`src/rtl/mu0_boot_ctrl.sv`:
```
`default_nettype none
// +----------------------------------------------------------------------------+
// | mu0_boot_ctrl: loads an MU0 program image from a host, then runs the CPU   |
// | until STP or a cycle budget. Optional macro: BOOT_BREAKPOINT_EN.           |
// | Revision: 1.0                                                              |
// +----------------------------------------------------------------------------+
module mu0_boot_ctrl #(
  parameter int ADDR_W     = 12,
  parameter int DATA_W     = 16,
  parameter int LOAD_WORDS = 1024,
  parameter int MAX_CYCLES = 200,
  parameter int RST_CYCLES = 2
) (
  input  logic              clk,
  input  logic              rst,
  input  logic              start,
  input  logic              host_valid,
  input  logic [DATA_W-1:0] host_data,
  input  logic              host_last,
  output logic              host_ready,
  output logic              cpu_rst,
  input  logic [ADDR_W-1:0] cpu_address,
  input  logic [DATA_W-1:0] cpu_data_out,
  input  logic              cpu_memory_read,
  input  logic              cpu_memory_write,
  input  logic              cpu_fetch,
`ifdef BOOT_BREAKPOINT_EN
  input  logic              bp_valid,
  input  logic [ADDR_W-1:0] bp_addr,
  output logic              bp_hit,
`endif
  output logic [ADDR_W-1:0] mem_address,
  output logic [DATA_W-1:0] mem_wdata,
  output logic              mem_read,
  output logic              mem_write,
  input  logic [DATA_W-1:0] mem_rdata,
  output logic              busy,
  output logic              done,
  output logic              timeout,
  output logic [15:0]       cycle_count
);

  typedef enum logic [2:0] {
    S_IDLE      = 3'd0,
    S_LOAD      = 3'd1,
    S_RESET_CPU = 3'd2,
    S_RUN       = 3'd3,
    S_HALTED    = 3'd4,
    S_TIMEOUT   = 3'd5
  } state_t;

  localparam logic [ADDR_W-1:0] C_LAST_PTR  = ADDR_W'(LOAD_WORDS - 1);
  localparam logic [15:0]       C_LAST_RST  = 16'(RST_CYCLES - 1);
  localparam logic [15:0]       C_LAST_RUN  = 16'(MAX_CYCLES - 1);
  localparam logic [3:0]        C_OP_STP    = 4'h7;

  state_t              state_q, state_d;
  logic [ADDR_W-1:0]   ptr_q, ptr_d;
  logic [15:0]         rst_cnt_q, rst_cnt_d;
  logic [15:0]         cycle_q, cycle_d;
  logic                done_q, done_d;
  logic                timeout_q, timeout_d;
  logic                bp_hit_q, bp_hit_d;
  logic                stp_fetch;
  logic                bp_match;

  // Opcode is the top nibble of the word the CPU is fetching this cycle.
  assign stp_fetch = cpu_fetch && (mem_rdata[DATA_W-1 -: 4] == C_OP_STP);

`ifdef BOOT_BREAKPOINT_EN
  assign bp_match = bp_valid && cpu_fetch && (cpu_address == bp_addr);
  assign bp_hit   = bp_hit_q;
`else
  logic unused_bp;
  assign bp_match  = 1'b0;
  assign unused_bp = bp_hit_q;
`endif

  logic unused_rdata;
  assign unused_rdata = ^mem_rdata[DATA_W-5:0];

  always_ff @(posedge clk or posedge rst) begin
    if (rst) begin
      state_q   <= S_IDLE;
      ptr_q     <= '0;
      rst_cnt_q <= '0;
      cycle_q   <= '0;
      done_q    <= 1'b0;
      timeout_q <= 1'b0;
      bp_hit_q  <= 1'b0;
    end else begin
      state_q   <= state_d;
      ptr_q     <= ptr_d;
      rst_cnt_q <= rst_cnt_d;
      cycle_q   <= cycle_d;
      done_q    <= done_d;
      timeout_q <= timeout_d;
      bp_hit_q  <= bp_hit_d;
    end
  end

  always_comb begin
    state_d     = state_q;
    ptr_d       = ptr_q;
    rst_cnt_d   = rst_cnt_q;
    cycle_d     = cycle_q;
    done_d      = done_q;
    timeout_d   = timeout_q;
    bp_hit_d    = bp_hit_q;
    host_ready  = 1'b0;
    cpu_rst     = 1'b1;
    mem_address = '0;
    mem_wdata   = '0;
    mem_read    = 1'b0;
    mem_write   = 1'b0;

    case (state_q)
      S_IDLE, S_HALTED, S_TIMEOUT: begin
        if (start) begin
          state_d   = S_LOAD;
          ptr_d     = '0;
          cycle_d   = '0;
          done_d    = 1'b0;
          timeout_d = 1'b0;
          bp_hit_d  = 1'b0;
        end
      end

      S_LOAD: begin
        host_ready  = 1'b1;
        mem_address = ptr_q;
        mem_wdata   = host_data;
        mem_write   = host_valid;
        if (host_valid) begin
          ptr_d = ptr_q + 1'b1;
          // Stopping at the last slot means the pointer never wraps onto word 0.
          if (host_last || (ptr_q == C_LAST_PTR)) begin
            state_d   = S_RESET_CPU;
            rst_cnt_d = '0;
          end
        end
      end

      S_RESET_CPU: begin
        if (rst_cnt_q == C_LAST_RST) begin
          state_d = S_RUN;
          cycle_d = '0;
        end else begin
          rst_cnt_d = rst_cnt_q + 16'd1;
        end
      end

      S_RUN: begin
        cpu_rst     = 1'b0;
        mem_address = cpu_address;
        mem_wdata   = cpu_data_out;
        mem_read    = cpu_memory_read;
        mem_write   = cpu_memory_write;
        if (cycle_q != 16'hFFFF) begin
          cycle_d = cycle_q + 16'd1;
        end
        if (stp_fetch) begin
          state_d = S_HALTED;
          done_d  = 1'b1;
        end else if (bp_match) begin
          state_d  = S_HALTED;
          bp_hit_d = 1'b1;
        end else if (cycle_q == C_LAST_RUN) begin
          state_d   = S_TIMEOUT;
          timeout_d = 1'b1;
        end
      end

      default: begin
        state_d = S_IDLE;
      end
    endcase
  end

  assign busy        = (state_q != S_IDLE) && (state_q != S_HALTED) && (state_q != S_TIMEOUT);
  assign done        = done_q;
  assign timeout     = timeout_q;
  assign cycle_count = cycle_q;

endmodule
`default_nettype wire

```
`config.mk`:
```
export PLATFORM = asap7
export DESIGN_NAME = mu0_boot_ctrl
export DESIGN_NICKNAME = d
export VERILOG_FILES = /design/src/rtl/mu0_boot_ctrl.sv
export SDC_FILE = /design/constraint.sdc
export NUM_CORES = 1
export LEC_CHECK = 0
export ABC_AREA = 1
export BUFFER_PORTS_ARGS = -buffer_cell BUFx3_ASAP7_75t_R
export CAP_MARGIN = 20
export CORE_MARGIN = 1.5
export CORE_UTILIZATION = 35
export CORNER = TC
export CTS_BUF_LIST = BUFx8_ASAP7_75t_R BUFx16f_ASAP7_75t_R
export CTS_CLUSTER_SIZE = 20
export DETAILED_ROUTE_END_ITERATION = 8
export HOLD_SLACK_MARGIN = 6.0
export PLACE_DENSITY_LB_ADDON = 0.15
export RECOVER_POWER = 50
export SLEW_MARGIN = 20
export SYNTH_ARGS = -nofsm -noshare
export SYNTH_HDL_FRONTEND = slang
export SYNTH_SLANG_ARGS = --single-unit
```
`constraint.sdc`:
```
# times in ps, capacitances in fF
create_clock -name clk -period 360 [get_ports clk]
set_input_delay 72 -clock clk [delete_from_list [all_inputs] [get_ports clk]]
set_output_delay 72 -clock clk [all_outputs]
set_load 5 [all_outputs]
```
==> results of run 1 <==
==> area by class of cell <==
type                       instances  area [um2]  share of cell area [%]
clock buffer                       5       0.875                    1.22
clock inverter                     3       0.219                   0.305
inverter                          61        2.83                    3.94
multi-input combinational        331        34.1                    47.5
sequential                        49        18.6                    25.9
tap                               94        2.74                    3.82
tie                               49        2.14                    2.99
timing repair buffer             118        10.3                    14.3
==> per-stage QoR <==
stage	std cells	hold WS (ps)	setup WS [ps]	util (%)
floorplan	509	67.7	49.1	-
global placement	698	71.3	36.8	43.3
detailed placement	698	73.6	35.2	43.3
CTS	708	70.3	0.431	44.1
global route	710	70.7	1.87	44.2
finish	710	71.2	13.5	44.2
==> worst max path at each step <==
stage	depth (start not counted)	start	slack (ps)	end
6_report	6	state_q[0]$_DFFE_PP0P_	14	mem_wdata[13]
3_3_place_gp	6	state_q[1]$_DFFE_PP0P_	37	cycle_count[1]$_DFFE_PP0P_
3_5_place_dp	6	state_q[1]$_DFFE_PP0P_	35	cycle_count[0]$_DFFE_PP0P_
4_1_cts	6	state_q[0]$_DFFE_PP0P_	0.4	mem_wdata[5]
2_1_floorplan	5	state_q[2]$_DFFE_PP0P_	49	mem_address[11]
5_1_grt	6	state_q[0]$_DFFE_PP0P_	2	mem_wdata[14]
==> worst min-delay path: stages <==
cell and delay (ps):
BUFx3 14, NAND2x1 16, OAI21x1 10, AO32x1 25
==> routing by layer <==
layer | track usage [%] | part of all wire (%) | vias to the layer above
M1 | - | - | 1754
M2 | 13.6 | 38 | 2391
M3 | 12.4 | 49 | 200
M4 | 1.90 | 6.6 | 79
M5 | 3.38 | 6.8 | 0
M6 | 0 | 0 | 0
M7 | 0 | 0 | -
==> repair_timing <==
| item | 4_1_cts | 5_1_grt |
|---|---|---|
| pin swaps | 0 | 1 |
| setup endpoints to repair | 30 | 28 |
| resized for setup | 0 | 3 |
| setup buffers | 2 | 2 |
==> layout by cell type, fill, tap and decap left out, types with 3 or more instances in the layout <==
cell	netlist	final
NAND2x2	6	5
AO21x1	25	25
TIEHIx1	1	49
AND2x2	23	23
OAI21x1	36	36
INVx2	7	3
NAND3x1	7	7
DFFASRHQNx1	49	49
BUFx8	0	5
OA21x2	5	5
NAND2x1	79	80
XOR2x2	3	3
INVx4	2	4
INVx1	51	56
OR3x1	17	17
AND2x4	3	3
BUFx3	5	111
BUFx2	6	6
AO22x1	28	28
NOR2x2	3	4
AND3x1	17	17
NOR2x1	50	49
AOI21x1	17	17
==> sequential cells by signal, indices dropped and copies added, names as in the netlist <==
| name | count |
|---|---|
| cycle_count | 16 |
| timeout | 1 |
| ptr_q | 12 |
| done | 1 |
| state_q | 3 |
| rst_cnt_q | 16 |
==> cells by family after synthesis <==
kind of cell	share of synthesized area (%)
flip-flops	32.2
XOR/XNOR	0.833
AND/OR/NAND/NOR	35.9
buffers and inverters	8.79
AO/OA/AOI/OAI	22.2
other	0.0757
==> power groups by stage <==
| stage | clock network, uW | logic, uW | registers [uW] |
|---|---|---|---|
| 6_report | 110 | 646 | 215 |
| 5_1_grt | 118 | 681 | 220 |
| 4_1_cts | 114 | 648 | 215 |
| 3_5_place_dp | 0 | 641 | 221 |
| 3_3_place_gp | 0 | 637 | 220 |
| 2_1_floorplan | 0 | 558 | 207 |
==> metrics.md, run 1 <==
| Metric | Value |
|---|---|
| Largest net degree at the start of global routing | 50 |
| HPWL Detailed | 988 um |
| CP bufs+invs | 3 |
| Post-Route Setup TNS | 0 ps |
| Final worst-path cycle share | 96.2% |
| Post-CTS Hold Buffers | 0 |
| Outcome | complete, but fails checks |
| Mapped cell area | 57.8 um2 |
| Num ports | 119 |
| Die ar. | ~250 um2 |
| Final Instance Area | a little over 70 um2 |
| RSZ-0062 raised after global routing | false |
| Worst-Skew Late Latency | 51 ps |
| Row count | 47 |
| Worst Tran Pin Value | 441 ps |
| Most common library cells after synthesis | 79 x NAND2x1, 51 x INVx1, 50 x NOR2x1 |
| Int Pwr | 454 uW |
| Cell depth of the worst flop-to-flop path | 6 |
| DRT iter0 DRCs | 48 |
| Die height | 15.8 um |
| Nets@finish | 683 |
| Synth cell types | 35 |
| Count leader, synth | NAND2x1 |
| Cells after Synth | 461 |
| CTS tree | done |
| Yosys top cell area share | 32.2% |
| Critical path class | flip-flop to output port |
| Synth area leaders | DFFASRHQNx1 32%, NAND2x1 12%, NOR2x1 7.6% |
| Total gr overflow | 0 |
| M3 Wirelength | 618 um |
| Die X | ~16 um |
| GRT Util Overall | 6.39% |
| Clock power share | 11.3% |
| Reg2reg setup slack | 31 ps |
| Final hold viol count | 0 |
| Final WL | 1270 um |
| CP required | approximately 290 ps |
| Maxcap violations | 1 |
| Via density | roughly 6.2 |
| CP cell instances | INVx3, NAND2x2, NOR2x2, BUFx3, AO22x1, BUFx3 |
| Seq/Total Area, Yosys | 32.2% |
| Global-route wire length before repair | 2070 um |
| Leak Pwr | 0.0573 uW |
| Comb power frac | 66.5% |
| Max clock buf depth | 2 |
| Crit-path leading delay family | buffers and inverters |
| First drt pass iteration count | 3 |
| Reg-to-Reg End | cycle_count[1]$_DFFE_PP0P_ |
| Critical Path Source Type | flip-flop |
| Number of global-route vias before repair | 4,322 |
| Final Setup Violations | 0 |
| CTS buffer count | 5 |
| Yosys Warn Count | 1 |
| Routed Antenna Nets | 0 |
| Sw Share | 53.3% |
| Port-buffer cells | 106 |
| M4 routed WL | 84 um |
| Yosys top cell by area | DFFASRHQNx1 |
| WL M2 | around 480 um |
| Share of cells above drive strength 1 | 29.1% |
| Core area | 162 um2 |
| PwrDens | between 10,000 and 15,000 nW/um2 |
| Crit-path max FO | 17 |
| Vias post-DR | 4,424 |
| Failing checks | max-capacitance violations, max-slew violations |
| Flops & latches, synth | 49 |
| Data arrival, critical path | 274 ps |
| Overall power | 972 uW |
| Max IR drop VDD | roughly 3.7 mV |
| Peak per-stage delay on the critical path | 68 ps |
| Reg2reg start | state_q[1]$_DFFE_PP0P_ |
| Avg WL per Cell | 1.79 um |
| Clock sink count | 49 |
| Flop pwr share | around 22% |
| Slew Viols, Final | 50 |
| Clock-pin slew on the worst setup and hold paths | 19 ps |
| Routability cong. | 0.536 |
| Hold Path Depth | 4 |
| Final Skew | 3.06 ps |
| CTS root buffer | BUFx8 |
| Cell mode on critical path | BUFx3 |
| Starting Density | approximately 36% |
| Hold Path Class | primary input to flip-flop |
| Synth-to-layout area growth | 24.2% |
| Minimum clock period | approximately 350 ps |
| Number of diodes | 0 |
| Sw Pwr | 518 uW |
| Hold Crit Start | mem_rdata[14] |
| CTS H-Tree Depth | 2 |
| Slew headroom | -37.8% |
| Share of flip-flops with an asynchronous set or reset | 100% |
| Mean Syn Cell Area | 0.125 um2 |
| Peak Freq | 2890 MHz |
| Crit. End Element | output port |
| Placed inst area | 70.4 um2 |
| Min-Delay Endpoint | done$_DFFE_PP0P_ |
| Post-route DRC | 0 |
| Top FF cell, synth | DFFASRHQNx1 |
| CP max stage cell | DFFASRHQNx1 |
| Filler instances | ~880 |
(Power assumes the default switching activity.)
==> run 2, diff against run 1 <==
- CORE_ASPECT_RATIO: not set -> 2
==> metrics.md, run 2 (same netlist as run 1, synthesis figures left out) <==
| Metric | Value |
|---|---|
| HPWL Detailed | 1130 um (+15%) |
| Final WL | 1390 um (+9.2%) |
| M3 Wirelength | 773 um (+25%) |
| CTS root buffer | BUFx8 |
| Minimum clock period | 350 ps (+3.31 ps) |
| Peak per-stage delay on the critical path | 68 ps (about the same) |
| Worst Tran Pin Value | 167 ps (-274 ps) |
| GRT Util Overall | 6.56% (+0.17 points) |
| Starting Density | 35.9% (+0.38 points) |
| Most frequent cells in the layout | 110 x BUFx3, 79 x NAND2x1, 58 x INVx1 |
| First drt pass iteration count | 4 (+1) |
| Final Setup Violations | 0 (unchanged) |
| Hold Path Class | primary input to asynchronous set/reset pin |
| Die height | 21.2 um (+34%) |
| Crit-path leading delay family | buffers and inverters |
| Share of cells above drive strength 1 | 29.2% (+0.14 points) |
| Clock sink count | 49 (unchanged) |
| Port-buffer cells | 106 (unchanged) |
| Outcome | completed |
| Max IR drop VDD | 3.67 mV (-0.52%) |
| Final worst-path cycle share | 97.2% (+0.92 points) |
| Peak Freq | 2860 MHz (-0.95%) |
| CP cell instances | INVx3, NAND2x2, NOR2x1, BUFx4f, AO22x1, BUFx3 |
| Post-CTS Hold Buffers | 0 (unchanged) |
| Clock-pin slew on the worst setup and hold paths | 19 ps (about the same) |
| Data arrival, critical path | 278 ps (+3 ps) |
| CP bufs+invs | 3 (unchanged) |
| Maxcap violations | 0 (-1) |
| Slew Viols, Final | 0 (-100%) |
| Leak Pwr | 0.0582 uW (+1.6%) |
| Critical path class | flip-flop to output port |
| Crit. End Element | output port |
| Core area | 161 um2 (-1.1%) |
| Largest net degree at the start of global routing | 33 (-34%) |
| CTS buffer count | 5 (unchanged) |
| PwrDens | 13,500 nW/um2 (-0.61%) |
| RSZ-0062 raised after global routing | false |
| Number of diodes | 0 (unchanged) |
| Final hold viol count | 0 (unchanged) |
| Routability cong. | 0.547 (+2.0%) |
| Fin cells | 752 (+5.9%) |
| Row count | 66 (+40%) |
| Slew headroom | 47.7% (+85 points) |
| Post-Route Setup TNS | 0 ps (unchanged) |
| Die ar. | 256 um2 (+1.9%) |
| Global-route wire length before repair | 2190 um (+5.8%) |
| Number of global-route vias before repair | 4,252 (-1.6%) |
| Num ports | 119 (unchanged) |
| Crit-path max FO | 22 (+5) |
| Filler instances | 933 (+6.3%) |
| Final Skew | 3.18 ps (+0.119 ps) |
| CTS tree | done |
| WL M2 | 472 um (-2.1%) |
| Critical Path Source Type | flip-flop |
| Routed Antenna Nets | 0 (unchanged) |
| M4 routed WL | 113 um (+35%) |
| DRT iter0 DRCs | 79 (+65%) |
| Via density | 5.86 (-6.0%) |
| DP Cell Count | 741 (+6.2%) |
| Worst-Skew Late Latency | 51 ps (about the same) |
| Vias post-DR | 4,403 (-0.47%) |
| Max clock buf depth | 2 (unchanged) |
| CP required | 288 ps (about the same) |
| Nets@finish | 687 (+0.59%) |
| Total gr overflow | 0 (unchanged) |
| Commonest non-fill, non-tap cell in the layout | BUFx3 |
| CTS H-Tree Depth | 2 (unchanged) |
| Synth-to-layout area growth | 26.9% |
| Die X | 12.1 um (-24%) |
| Post-route DRC | 0 (unchanged) |
| Avg WL per Cell | 1.85 um (+3.1%) |
| CP max stage cell | DFFASRHQNx1 |
[run 2: cell types whose count changed in the layout (fill, tap and decap cells not counted), sizes merged]
cell,change
BUF,+4
[run 2: cell type report]
cell class	count	area, um2	area share (%)
clock buffers	5	0.875	1.19
inverters	61	2.80	3.82
repair buffers	122	10.8	14.8
flip-flops and latches	49	18.6	25.3
clock inverters	3	0.160	0.219
multi-input cells	331	34.1	46.5
well taps	132	3.85	5.25
tie cells	49	2.14	2.92
[run 2: routing by layer]
layer	share of wire [%]	vias to the layer above	track usage [%]
M7	0	-	0
M6	0	0	0
M5	2.2	0	1.78
M4	8.1	31	2.12
M3	56	185	15.1
M2	34	2425	12.5
M1	-	1762	-
[run 2: final timing paths]
kind / slack, ps / depth (start not counted) / startpoint / end
max: 10 / 6 / state_q[0]$_DFFE_PP0P_ / mem_wdata[8]
min: 58 / 2 / rst / rst_cnt_q[10]$_DFFE_PP0P_
max reg2reg: 51 / 10 / state_q[0]$_DFFE_PP0P_ / cycle_count[15]$_DFFE_PP0P_
min reg2reg: 71 / 2 / timeout$_DFFE_PP0P_ / timeout$_DFFE_PP0P_
max in group asynchronous: 161 / 3 / rst / cycle_count[11]$_DFFE_PP0P_
min in group clk: 71 / 2 / timeout$_DFFE_PP0P_ / timeout$_DFFE_PP0P_
[run 2: what timing repair did]
item | in CTS | in global routing
gates resized for setup | 1 | 5
setup buffers | 2 | 1
pin swaps | 0 | 1
endpoints found under the setup margin | 30 | 30
[run 2: through the flow]
step / hold WS [ps] / total power (uW) / setup WS [ps] / util [%] / instance area [um2]
floorplan: 67.7 / 765 / 49.1 / - / 59.9
global placement: 72.1 / 878 / 36.7 / 44.8 / 72.1
detailed placement: 72.2 / 882 / 35.7 / 44.8 / 72.1
CTS: 34.2 / 994 / 1.00 / 45.6 / 73.3
global route: 60.2 / 1030 / 1.41 / 45.6 / 73.3
finish: 58.3 / 987 / 10.2 / 45.6 / 73.3
[run 2: power by group]
group          total [uW]  switching (uW)  leakage [uW]  internal [uW]
clock                 106            56.7       0.00132           49.5
sequential            213            51.1       0.00713            162
combinational         667             416        0.0498            251
